`src/rtl/div_pkg.sv`:
```
// Shared parameters and state type for the iterative divider.
package div_pkg;

  parameter int unsigned WIDTH = 32;

  function automatic int unsigned cnt_width(input int unsigned w);
    return $clog2(w) + 1;
  endfunction

  localparam int unsigned CNT_W = cnt_width(WIDTH);

  typedef enum logic [1:0] {IDLE, BUSY, DONE} div_state_t;

endpackage

```
`src/rtl/div_core.sv`:
```
// Unsigned restoring shift-subtract engine: one quotient bit per clock, divrst loads and restarts.
module div_core
  import div_pkg::*;
#(
  parameter int unsigned WIDTH = div_pkg::WIDTH
) (
  input  logic             clk,
  input  logic             divrst,
  input  logic [WIDTH-1:0] dividend,
  input  logic [WIDTH-1:0] divisor,
  output logic [WIDTH-1:0] quo,
  output logic [WIDTH-1:0] rem,
  output logic             finish
);

  localparam int unsigned CntW = cnt_width(WIDTH);
  localparam logic [CntW-1:0] LastCnt = CntW'(WIDTH - 1);

  div_state_t       state_q, state_d;
  logic [CntW-1:0]  cnt_q, cnt_d;
  logic [WIDTH-1:0] rem_q, rem_d;
  logic [WIDTH-1:0] dvd_q, dvd_d;
  logic [WIDTH-1:0] dsr_q;

  logic [WIDTH:0]   shifted;
  logic [WIDTH:0]   diff;
  logic             qbit;
  logic [WIDTH-1:0] rem_step;
  logic [WIDTH-1:0] dvd_step;

  // dvd_q collects quotient bits from the bottom as dividend bits leave the top.
  always_comb begin
    shifted  = {rem_q, dvd_q[WIDTH-1]};
    diff     = shifted - {1'b0, dsr_q};
    qbit     = ~diff[WIDTH];
    rem_step = qbit ? diff[WIDTH-1:0] : shifted[WIDTH-1:0];
    dvd_step = {dvd_q[WIDTH-2:0], qbit};
  end

  always_comb begin
    state_d = state_q;
    cnt_d   = cnt_q;
    rem_d   = rem_q;
    dvd_d   = dvd_q;
    finish  = 1'b0;
    case (state_q)
      BUSY: begin
        rem_d = rem_step;
        dvd_d = dvd_step;
        cnt_d = cnt_q + 1'b1;
        if (cnt_q == LastCnt) begin
          finish  = 1'b1;
          state_d = DONE;
        end
      end
      default: ;
    endcase
  end

  always_ff @(posedge clk) begin
    if (divrst) begin
      state_q <= BUSY;
      cnt_q   <= '0;
      rem_q   <= '0;
      dvd_q   <= dividend;
      dsr_q   <= divisor;
    end else begin
      state_q <= state_d;
      cnt_q   <= cnt_d;
      rem_q   <= rem_d;
      dvd_q   <= dvd_d;
    end
  end

  assign quo = dvd_step;
  assign rem = rem_step;

endmodule

```
`src/rtl/div_unit.sv`:
```
// Signed/unsigned 32-cycle divider wrapper: operand magnitudes in, sign-corrected q/r out.
// Optional `done` port is built when DIV_DONE_EN is defined.
module div_unit
  import div_pkg::*;
#(
  parameter int unsigned WIDTH = div_pkg::WIDTH
) (
  input  logic             clk,
  input  logic             divrst,
  input  logic [WIDTH-1:0] a,
  input  logic [WIDTH-1:0] b,
  input  logic             signdiv,
  output logic [WIDTH-1:0] q,
  output logic [WIDTH-1:0] r
`ifdef DIV_DONE_EN
  ,
  output logic             done
`endif
);

  logic             neg_a, neg_b;
  logic             neg_a_q, neg_b_q;
  logic [WIDTH-1:0] mag_a, mag_b;
  logic [WIDTH-1:0] quo, rem;
  logic             finish;
  logic [WIDTH-1:0] q_q, r_q;

  // Sign flags are only ever set in signed mode, so unsigned results pass straight through.
  assign neg_a = signdiv & a[WIDTH-1];
  assign neg_b = signdiv & b[WIDTH-1];
  assign mag_a = neg_a ? (~a + 1'b1) : a;
  assign mag_b = neg_b ? (~b + 1'b1) : b;

  div_core #(
    .WIDTH(WIDTH)
  ) u_core (
    .clk     (clk),
    .divrst  (divrst),
    .dividend(mag_a),
    .divisor (mag_b),
    .quo     (quo),
    .rem     (rem),
    .finish  (finish)
  );

  always_ff @(posedge clk) begin
    if (divrst) begin
      neg_a_q <= neg_a;
      neg_b_q <= neg_b;
      q_q     <= '0;
      r_q     <= '0;
    end else if (finish) begin
      q_q <= (neg_a_q ^ neg_b_q) ? (~quo + 1'b1) : quo;
      r_q <= neg_a_q ? (~rem + 1'b1) : rem;
    end
  end

  assign q = q_q;
  assign r = r_q;

`ifdef DIV_DONE_EN
  logic done_q;

  always_ff @(posedge clk) begin
    if (divrst) begin
      done_q <= 1'b0;
    end else if (finish) begin
      done_q <= 1'b1;
    end
  end

  assign done = done_q;
`endif

endmodule

```
`config.mk`:
```
export PLATFORM = asap7
export DESIGN_NAME = div_unit
export DESIGN_NICKNAME = d
export VERILOG_FILES = /design/src/rtl/div_pkg.sv /design/src/rtl/div_core.sv /design/src/rtl/div_unit.sv
export SDC_FILE = /design/constraint.sdc
export NUM_CORES = 1
export LEC_CHECK = 0
export CORE_ASPECT_RATIO = 0.6
export CORE_MARGIN = 1
export CORE_UTILIZATION = 30
export CORNER = WC
export CTS_CLUSTER_DIAMETER = 25
export CTS_CLUSTER_SIZE = 16
export DETAILED_ROUTE_END_ITERATION = 7
export DONT_BUFFER_PORTS = 1
export PLACE_DENSITY = 0.55
export RECOVER_POWER = 50
export SLEW_MARGIN = 30
export SYNTH_ARGS = -nofsm -noshare
export SYNTH_HDL_FRONTEND = slang
export SYNTH_SLANG_ARGS = --single-unit
```
`constraint.sdc`:
```
# times in ps, capacitances in fF
create_clock -name clk -period 2690 [get_ports clk]
set_clock_uncertainty 5 [all_clocks]
set_input_delay 403.5 -clock clk [delete_from_list [all_inputs] [get_ports clk]]
set_output_delay 403.5 -clock clk [all_outputs]
set_load 2 [all_outputs]
```
==> results.yml, run 1 <==
cts:
  clock_sinks: 170
  clk_latency_ps: 119
  clockBufferDepth: 2
  cts_resized: 0
  cts_tree: "done"
  hold_buffers: 0
  cts_buffers: 17
  postCtsSetupBuffers: 0
  cts.root.buffer_cell: "BUFx8"
  htreeDepth: 4
  path_clk_slew_ps: 21
worst_setup_path:
  crit_arrival_ps: 1280
  crit_type: "primary input to flop"
  cp-end-kind: "flop"
  path_max_fanout: 74
  rr_startpoint: "u_core.dsr_q[0]"
  critPathLaunchType: "primary input"
  critPathRequiredTime_ps: 2764
  crit_start: "divrst"
worst_hold_path:
  hold_class: "flop to flop"
  min-delay-start: "q[24]"
run_status:
  violations: "max-slew violations"
  status: "finished with violations"
layout:
  syn2layout_area_growth_pct: 1.08
  fillers: 3159
  diodes: 0
  drive_gt1_frac: 0.384
  nets: 1695
routing:
  wire_per_inst_um: 3.08
  drc: 0
  detail-route-antenna-nets: 0
  vias_per_cell: 8.61
  vias: 15700
  drtIter0Drc: 417
  m3_wirelength_um: 2190
  wl_m2_um: 2650
  drt_first_pass_iters: 4
  route.m4.wl_um: 613
  drt_wl_total_um: 5630
die:
  start_util: 0.305
  pin_count: 131
  die-area_um2: 821
  coreArea_um2: 694
  die_y_um: 22.6
  die_width_um: 36.3
  row_count: 75
global_routing:
  overflow: 0
  grt_use_m2: 0.219
  grt_pass1_vias: 13300
  grt_usage: 0.0806
  use_m3: 0.129
  grt_max_degree: 86
  grt-busiest-layer: "M2"
  use_m4: 0.0332
  grt_first_pass_wirelength_um: 8100
synthesis:
  synth_ff_type: "DFFHQNx1"
  avgSynthCellArea_um2: 0.119
  syn_nets: 1843
  synth_cell_types: 43
  ys_seq_area_frac: 0.234
  ys_seq_elements: 170
  synth-async-reset-ratio: 0
  synthCells: 1775
  ys_warn_count: 1
  synth_area_um2: 212
place:
  io_buffers: 0
  dp_hpwl_um: 4430
  place.gp.congestion: 0.594
power:
  p_int_mw: 0.130
  p_leak_nw: 2800
  seq_power_share: 0.379
  pwr-share-comb: 0.217
  ir_drop_mv: 0.484
  p_per_area_mw_per_mm2: 858
  clockPowerShare: 0.404
  p_total_mw: 0.184
  switching_share: 0.277
  switching_power_mw: 0.0510
timing:
  finalCriticalPeriod_ps: 1206
  tightest_slew_ps: 613
  fin_setup_tns_ps: 0
  rsz0062_at_grt: "false"
  maxSlewViolCount: 129
  fmax_mhz: 829
  setup_viol_count_final: 0
  hold_violations: 0
  slew_headroom: -0.917
  post-route-period-util: 0.448
flow_run:
  maxCapViolCount: 0
-- critical path: stages --
cell and delay [ps]:
INVx1 254, BUFx2 256, BUFx2 206, AOI211x1 64, AOI211x1 29
-- synth_stat cells (14+ instances only) --
master / n / share of area
BUFx2: 181 / 0.062
DFFHQNx1: 170 / 0.23
AO21x1: 159 / 0.066
INVx1: 152 / 0.031
NAND2x1: 147 / 0.061
OA211x2: 142 / 0.078
XNOR2x2: 111 / 0.084
AND2x2: 108 / 0.045
AND3x1: 85 / 0.035
OA21x2: 84 / 0.040
OR3x1: 63 / 0.026
XOR2x2: 55 / 0.042
OAI21x1: 33 / 0.018
AND4x1: 31 / 0.015
NOR2x1: 29 / 0.012
AOI21x1: 26 / 0.014
OR2x2: 26 / 0.011
AO32x1: 18 / 0.0099
AO31x2: 16 / 0.018
AND5x1: 15 / 0.0083
AO22x1: 14 / 0.0087
AOI211x1: 14 / 0.012
-- power groups by stage --
stage               Sequential (mW)  Clock [mW]  Combinational (mW)
detailed placement           0.0713           0              0.0395
global route                 0.0699      0.0774              0.0415
finish                       0.0696      0.0744              0.0400
CTS                          0.0695      0.0753              0.0396
global placement             0.0713           0              0.0393
floorplan                    0.0683           0              0.0390
-- path summary, 6_finish.rpt --
check	depth (start not counted)	slack, ps	end
worst max-delay path	5	1484	u_core.dsr_q[21]
worst min-delay path	1	72	q[24]
worst max register to register	16	1536	r[30]
worst min register to register	1	72	q[24]
-- sequential cells by signal, summed over array words and instances (netlist names) --
register,count
q,32
r,32
u_core.dsr_q,32
u_core.dvd_q,32
u_core.rem_q,32
u_core.cnt_q,6
u_core.state_q,2
neg_a_q,1
neg_b_q,1
-- layer usage --
metal  share of wire  vias up
M3              0.39      957
M4              0.11      135
M7                 0        -
M2              0.47     8773
M6                 0        0
M1                 -     5866
M5             0.032        0
-- stage by stage --
step / area, um2 / worst slack [ps] / cells / util / hold WS, ps
global route: 214 / 1445 / 1828 / 0.309 / 75.3
detailed placement: 206 / 1391 / 1796 / 0.296 / 73.1
CTS: 214 / 1514 / 1828 / 0.309 / 73.2
floorplan: 212 / 1435 / 1775 / - / 69.5
global placement: 205 / 1389 / 1790 / 0.295 / 72.7
finish: 214 / 1484 / 1828 / 0.309 / 72.2
-- cells in the final DEF, fill, tap and decap left out, types with 3 or more instances in the layout --
cell type  instances
BUFx24             3
OR5x1              6
BUFx6f             6
INVx6              3
OR4x1             11
AOI21x1           26
OAI21x1           33
OAI22x1            6
NOR2x1            29
BUFx4f             3
NOR3x1             5
OA211x2          142
AOI221x1           4
AO22x1            14
AOI211x1          14
OR5x2              4
AO211x2            7
AND4x1            31
XNOR2x2          111
AND3x1            85
AO32x1            18
AND2x2           108
AO21x1           159
INVx1            152
OA21x2            84
NAND2x1          147
OA31x2             9
AO221x1            7
AO31x2            16
OR2x2             26
MAJx2              9
BUFx16f           16
DFFHQNx1         168
AOI22x1            3
AND5x1            15
NAND3x1           13
OR3x1             63
BUFx2              9
XOR2x2            55
-- cells by family after synthesis --
logic type,Yosys count,synth area share
compound gates,546,0.299
simple gates,546,0.239
buf+inv,337,0.0958
flops,170,0.234
xor+xnor,166,0.126
fa+ha+maj,10,0.00653
-- final cells by class --
type	instances	area (um2)	area share
clock buffer	23	6.97	0.0325
clock inverter	9	1.65	0.00769
inverter	152	6.65	0.0310
multi-input combinational	1268	142	0.663
sequential	170	49.6	0.231
tap	188	5.48	0.0256
timing repair buffer	18	1.82	0.00850
Note: power is estimated with default switching activity, not from simulation.
==> run 2, diff against run 1 <==
==> constraint.sdc (replaced) <==
# times in ps, capacitances in fF
create_clock -name clk -period 1190 [get_ports clk]
set_clock_uncertainty 5 [all_clocks]
set_input_delay 178.5 -clock clk [delete_from_list [all_inputs] [get_ports clk]]
set_output_delay 178.5 -clock clk [all_outputs]
set_load 2 [all_outputs]
==> run 2 against run 1 <==
  * The flow still finishes with violations (max-slew violations)
  * Largest cell class unchanged
  * Utilization increased by 0.13 points
  * Largest power group unchanged
  * Hold slack worse by 9.7 ps
  * Final area increased by 0.41%
  * Sequential power is 120% higher
  * Critical path depth grew 11
  * Via count is 1.6% higher
  * Power up 120%
  * Flip-flop and latch count unchanged
==> results.yml, run 2 (same netlist as run 1, synthesis figures left out) <==
routing:
  drc: 0
  drtIter0Drc: 415
  vias_per_cell: 8.70
  wire_per_inst_um: 3.06
  drt_wl_total_um: 5620
  vias: 16000
  detail-route-antenna-nets: 0
  drt_first_pass_iters: 5
cts:
  clockBufferDepth: 2
  hold_buffers: 0
  cts.root.buffer_cell: "BUFx8"
  clk_latency_ps: 122
  clock_sinks: 170
  postCtsSetupBuffers: 0
  cts_tree: "done"
  htreeDepth: 4
  cts_buffers: 17
  path_clk_slew_ps: 21
  cts_resized: 0
power:
  p_per_area_mw_per_mm2: 1890
  pwr-share-comb: 0.217
  p_int_mw: 0.291
  p_leak_nw: 2860
  clockPowerShare: 0.398
  switching_power_mw: 0.113
  ir_drop_mv: 1.05
  seq_power_share: 0.385
  switching_share: 0.277
timing:
  slew_headroom: -0.616
  tightest_slew_ps: 517
  fmax_mhz: 949
  hold_violations: 0
  fin_setup_tns_ps: 0
  post-route-period-util: 0.886
  maxSlewViolCount: 124
  finalCriticalPeriod_ps: 1054
  setup_viol_count_final: 0
  rsz0062_at_grt: "false"
worst_hold_path:
  hold_class: "primary input to flop"
run_status:
  violations: "max-slew violations"
  status: "finished with violations"
worst_setup_path:
  critPathLaunchType: "flop"
  critPathRequiredTime_ps: 1275
  crit_arrival_ps: 1139
  path_max_fanout: 15
  cp-end-kind: "flop"
  crit_type: "flop to flop"
  rrSetupSlack_ps: 136
place:
  place.gp.congestion: 0.604
  dp_hpwl_um: 4440
  place_area_um2: 206
  io_buffers: 0
  dp_cells: 1798
die:
  die-area_um2: 821
  row_count: 75
  die_width_um: 36.3
  pin_count: 131
  die_y_um: 22.6
  coreArea_um2: 694
  start_util: 0.305
global_routing:
  grt_first_pass_wirelength_um: 8070
  grt_max_degree: 86
  grt_pass1_vias: 13200
  overflow: 0
  grt_usage: 0.0800
layout:
  syn2layout_area_growth_pct: 1.50
  instances_no_fill: 1838
  fin_area_um2: 215
  layout_common_cells: "DFFHQNx1 (168), AO21x1 (159), INVx1 (152), NAND2x1 (147), OA211x2 (142)"
  nets: 1705
  drive_gt1_frac: 0.387
  fillers: 3148
  layout_commonest_cell: "DFFHQNx1"
  diodes: 0
flow_run:
  maxCapViolCount: 0
## run 2: changes by cell type in the layout (fill, tap and decap cells not counted), sizes merged
cell	previous run	this run
CKINVDC	3	2
BUF	41	52
## run 2: area by class of cell
type | instances | area (um2) | share of cell area
sequential | 170 | 49.6 | 0.230
clock buffer | 24 | 6.85 | 0.0318
inverter | 152 | 6.65 | 0.0309
timing repair buffer | 28 | 3.27 | 0.0152
tap | 188 | 5.48 | 0.0255
clock inverter | 8 | 1.22 | 0.00569
multi-input combinational | 1268 | 142 | 0.660
## run 2: power groups by stage
stage | Combinational, mW | Sequential, mW | Clock [mW]
final | 0.0881 | 0.156 | 0.162
after detailed placement | 0.0871 | 0.160 | 0
after CTS | 0.0873 | 0.156 | 0.163
after global placement | 0.0864 | 0.160 | 0
after global routing | 0.0912 | 0.157 | 0.168
after floorplan | 0.0852 | 0.154 | 0
## run 2: critical path: stages, from the launching register on
cell      delay, ps
DFFHQNx1         91
INVx1            31
AND2x2           39
FAx1             48
MAJx2            54
MAJx2            39
AO21x1           64
AOI21x1          35
BUFx2            66
OAI21x1         104
AO21x1           53
XNOR2x2          67
NOR3x1           72
AND5x2           96
AND5x1           74
OR4x1            31
AND4x1           45
## run 2: per-layer routing
metal | GRT usage | wire (um) | share of wire
M3 | 0.122 | 2100 | 0.37
M4 | 0.0313 | 618 | 0.11
M5 | 0.0219 | 232 | 0.041
M6 | 0 | 0 | 0
M7 | 0 | 0 | 0
M2 | 0.221 | 2670 | 0.47
## run 2: stage by stage
stage / util / setup slack [ps] / hold slack, ps / power (mW)
CTS: 0.308 / 153 / 47.0 / 0.407
floorplan: - / 160 / 69.5 / 0.239
detailed placement: 0.297 / 115 / 74.3 / 0.247
global route: 0.310 / 101 / 55.6 / 0.416
finish: 0.310 / 136 / 62.5 / 0.406
global placement: 0.296 / 114 / 72.7 / 0.247
## run 2: path summary, 6_finish.rpt
check                                     start           endpoint  depth (start not counted)
worst min-delay path                     divrst  u_core.state_q[1]                          1
worst min register to register            q[24]              q[24]                          1
worst max register to register  u_core.dsr_q[0]              r[22]                         16
worst max-delay path            u_core.dsr_q[0]              r[22]                         16
==> run 3, diff against run 2 <==
--- a/config.mk
+++ b/config.mk
@@ -14,7 +14,6 @@
 export DETAILED_ROUTE_END_ITERATION = 7
 export DONT_BUFFER_PORTS = 1
 export PLACE_DENSITY = 0.55
-export RECOVER_POWER = 50
 export SLEW_MARGIN = 30
 export SYNTH_ARGS = -nofsm -noshare
 export SYNTH_HDL_FRONTEND = slang
==> constraint.sdc (replaced) <==
# times in ps, capacitances in fF
create_clock -name clk -period 1285 [get_ports clk]
set_clock_uncertainty 5 [all_clocks]
set_input_delay 192.75 -clock clk [delete_from_list [all_inputs] [get_ports clk]]
set_output_delay 192.75 -clock clk [all_outputs]
set_load 2 [all_outputs]
==> run 3 against run 2 <==
  * The flow now finishes without violations
  * Critical path depth fell by 1
  * Die area did not move
  * Flip-flop and latch count unchanged
  * Worst setup slack gained 31 ps
  * Register-to-register slack gained 31 ps
  * Via count increased by 0.63%
  * Sequential share of layout area hardly changed
  * Power shrank 7.1%
  * Combinational power shrank 7.2%
  * Global-route usage rose by 0.069 points
  * Hold slack better by 8.7 ps
  * Utilization hardly changed
  * Critical path type unchanged
  * Largest power group unchanged
==> results.yml, run 3 (same netlist as run 1, synthesis figures left out) <==
worst_setup_path:
  path_max_fanout: 21
  crit_arrival_ps: 1203
  crit_chain: "INVx1 -> AND2x2 -> FAx1 -> MAJx2 -> MAJx2 -> AO21x1 -> AOI21x1 -> OA21x2 -> XNOR2x2 -> AND2x2 -> NOR3x1 -> AND5x2 -> AND5x1 -> OR4x1 -> AND4x1"
  critPathMaxStageDelay_ps: 122
  crit_type: "flop to flop"
  cp-end-kind: "flop"
  critPathLaunchType: "flop"
  critPathSlowestCell: "XNOR2x2"
  critPathRequiredTime_ps: 1371
timing:
  setup_viol_count_final: 0
  rsz0062_at_grt: "false"
  fmax_mhz: 895
  final.setup.worst_slack_ps: 167
  post-route-period-util: 0.870
  finalCriticalPeriod_ps: 1118
  tightest_slew_ps: 214
  maxSlewViolCount: 0
  slew_headroom: 0.330
  hold_violations: 0
  fin_setup_tns_ps: 0
routing:
  drtIter0Drc: 316
  wire_per_inst_um: 3.07
  vias: 16100
  drc: 0
  drt_first_pass_iters: 4
  drt_wl_total_um: 5630
  detail-route-antenna-nets: 0
  vias_per_cell: 8.77
layout:
  nets: 1701
  diodes: 0
  fin_util: 0.310
  syn2layout_area_growth_pct: 1.55
  drive_gt1_frac: 0.387
  layout_common_cells: "DFFHQNx1 (168), AO21x1 (159), INVx1 (151), NAND2x1 (147), OA211x2 (142)"
  layout_commonest_cell: "DFFHQNx1"
  fin_area_um2: 215
global_routing:
  overflow: 0
  grt_max_degree: 86
  grt_pass1_vias: 13400
  grt_first_pass_wirelength_um: 8150
  grt_usage: 0.0807
die:
  row_count: 75
  pin_count: 131
  die-area_um2: 821
  die_y_um: 22.6
  die_width_um: 36.3
  start_util: 0.305
  coreArea_um2: 694
power:
  p_int_mw: 0.270
  p_per_area_mw_per_mm2: 1750
  ir_drop_mv: 0.861
  switching_power_mw: 0.105
  clockPowerShare: 0.399
  switching_share: 0.277
  p_total_mw: 0.378
  seq_power_share: 0.384
  pwr-share-comb: 0.217
  p_leak_nw: 2860
run_status:
  status: "finished clean"
place:
  place_area_um2: 206
  place.gp.congestion: 0.590
  io_buffers: 0
  dp_slack_ps: 192
  dp_hpwl_um: 4430
flow_run:
  maxCapViolCount: 0
cts:
  clockBufferDepth: 2
  cts_resized: 0
  clock_sinks: 170
  cts_tree: "done"
  cts_buffers: 17
  htreeDepth: 4
  postCtsSetupBuffers: 0
  path_clk_slew_ps: 21
  cts.root.buffer_cell: "BUFx8"
  clk_latency_ps: 122
  hold_buffers: 0
worst_hold_path:
  hold_class: "primary input to flop"
==> run 3: worst max-delay path, delay by kind of cell (launching register included) <==
kind,cells,cell delay (ps)
XOR/XNOR,1,122
AO/OA/AOI/OAI,3,255
buffers and inverters,1,33
adder cells (fa/ha/maj),3,137
flip-flops,1,92
AND/OR/NAND/NOR,7,424
==> run 3: worst paths after layout <==
path	to	startpoint	cells past startpoint	slack, ps
min	u_core.state_q[1]	divrst	1	71
min reg2reg	q[28]	q[28]	1	74
max reg2reg	r[22]	u_core.dsr_q[0]	15	167
max	r[22]	u_core.dsr_q[0]	15	167
==> run 3: stage by stage <==
step | hold WS [ps] | instances
after CTS | 61.3 | 1828
final | 71.2 | 1834
after floorplan | 69.5 | 1775
after global placement | 72.7 | 1792
after global routing | 67.6 | 1834
after detailed placement | 73.4 | 1796
==> run 3: final cells by class <==
class                      count  area [um2]
multi-input combinational   1268         142
clock inverter                 8        1.04
sequential                   170        49.6
timing repair buffer          24        3.47
tap                          188        5.48
inverter                     152        6.69
fill                        3177         479
clock buffer                  24        6.90
==> run 3: routing by layer <==
| metal | wire (um) | global-route usage |
|---|---|---|
| M3 | 2160 | 0.126 |
| M5 | 207 | 0.0196 |
| M2 | 2660 | 0.224 |
| M7 | 0 | 0 |
| M6 | 0 | 0 |
| M4 | 606 | 0.0288 |
==> run 3: power groups by stage <==
| stage | logic [mW] | clock network, mW | registers, mW |
|---|---|---|---|
| after floorplan | 0.0790 | 0 | 0.142 |
| after global placement | 0.0802 | 0 | 0.149 |
| after detailed placement | 0.0807 | 0 | 0.149 |
| after CTS | 0.0809 | 0.152 | 0.145 |
| after global routing | 0.0849 | 0.156 | 0.146 |
| final | 0.0818 | 0.151 | 0.145 |
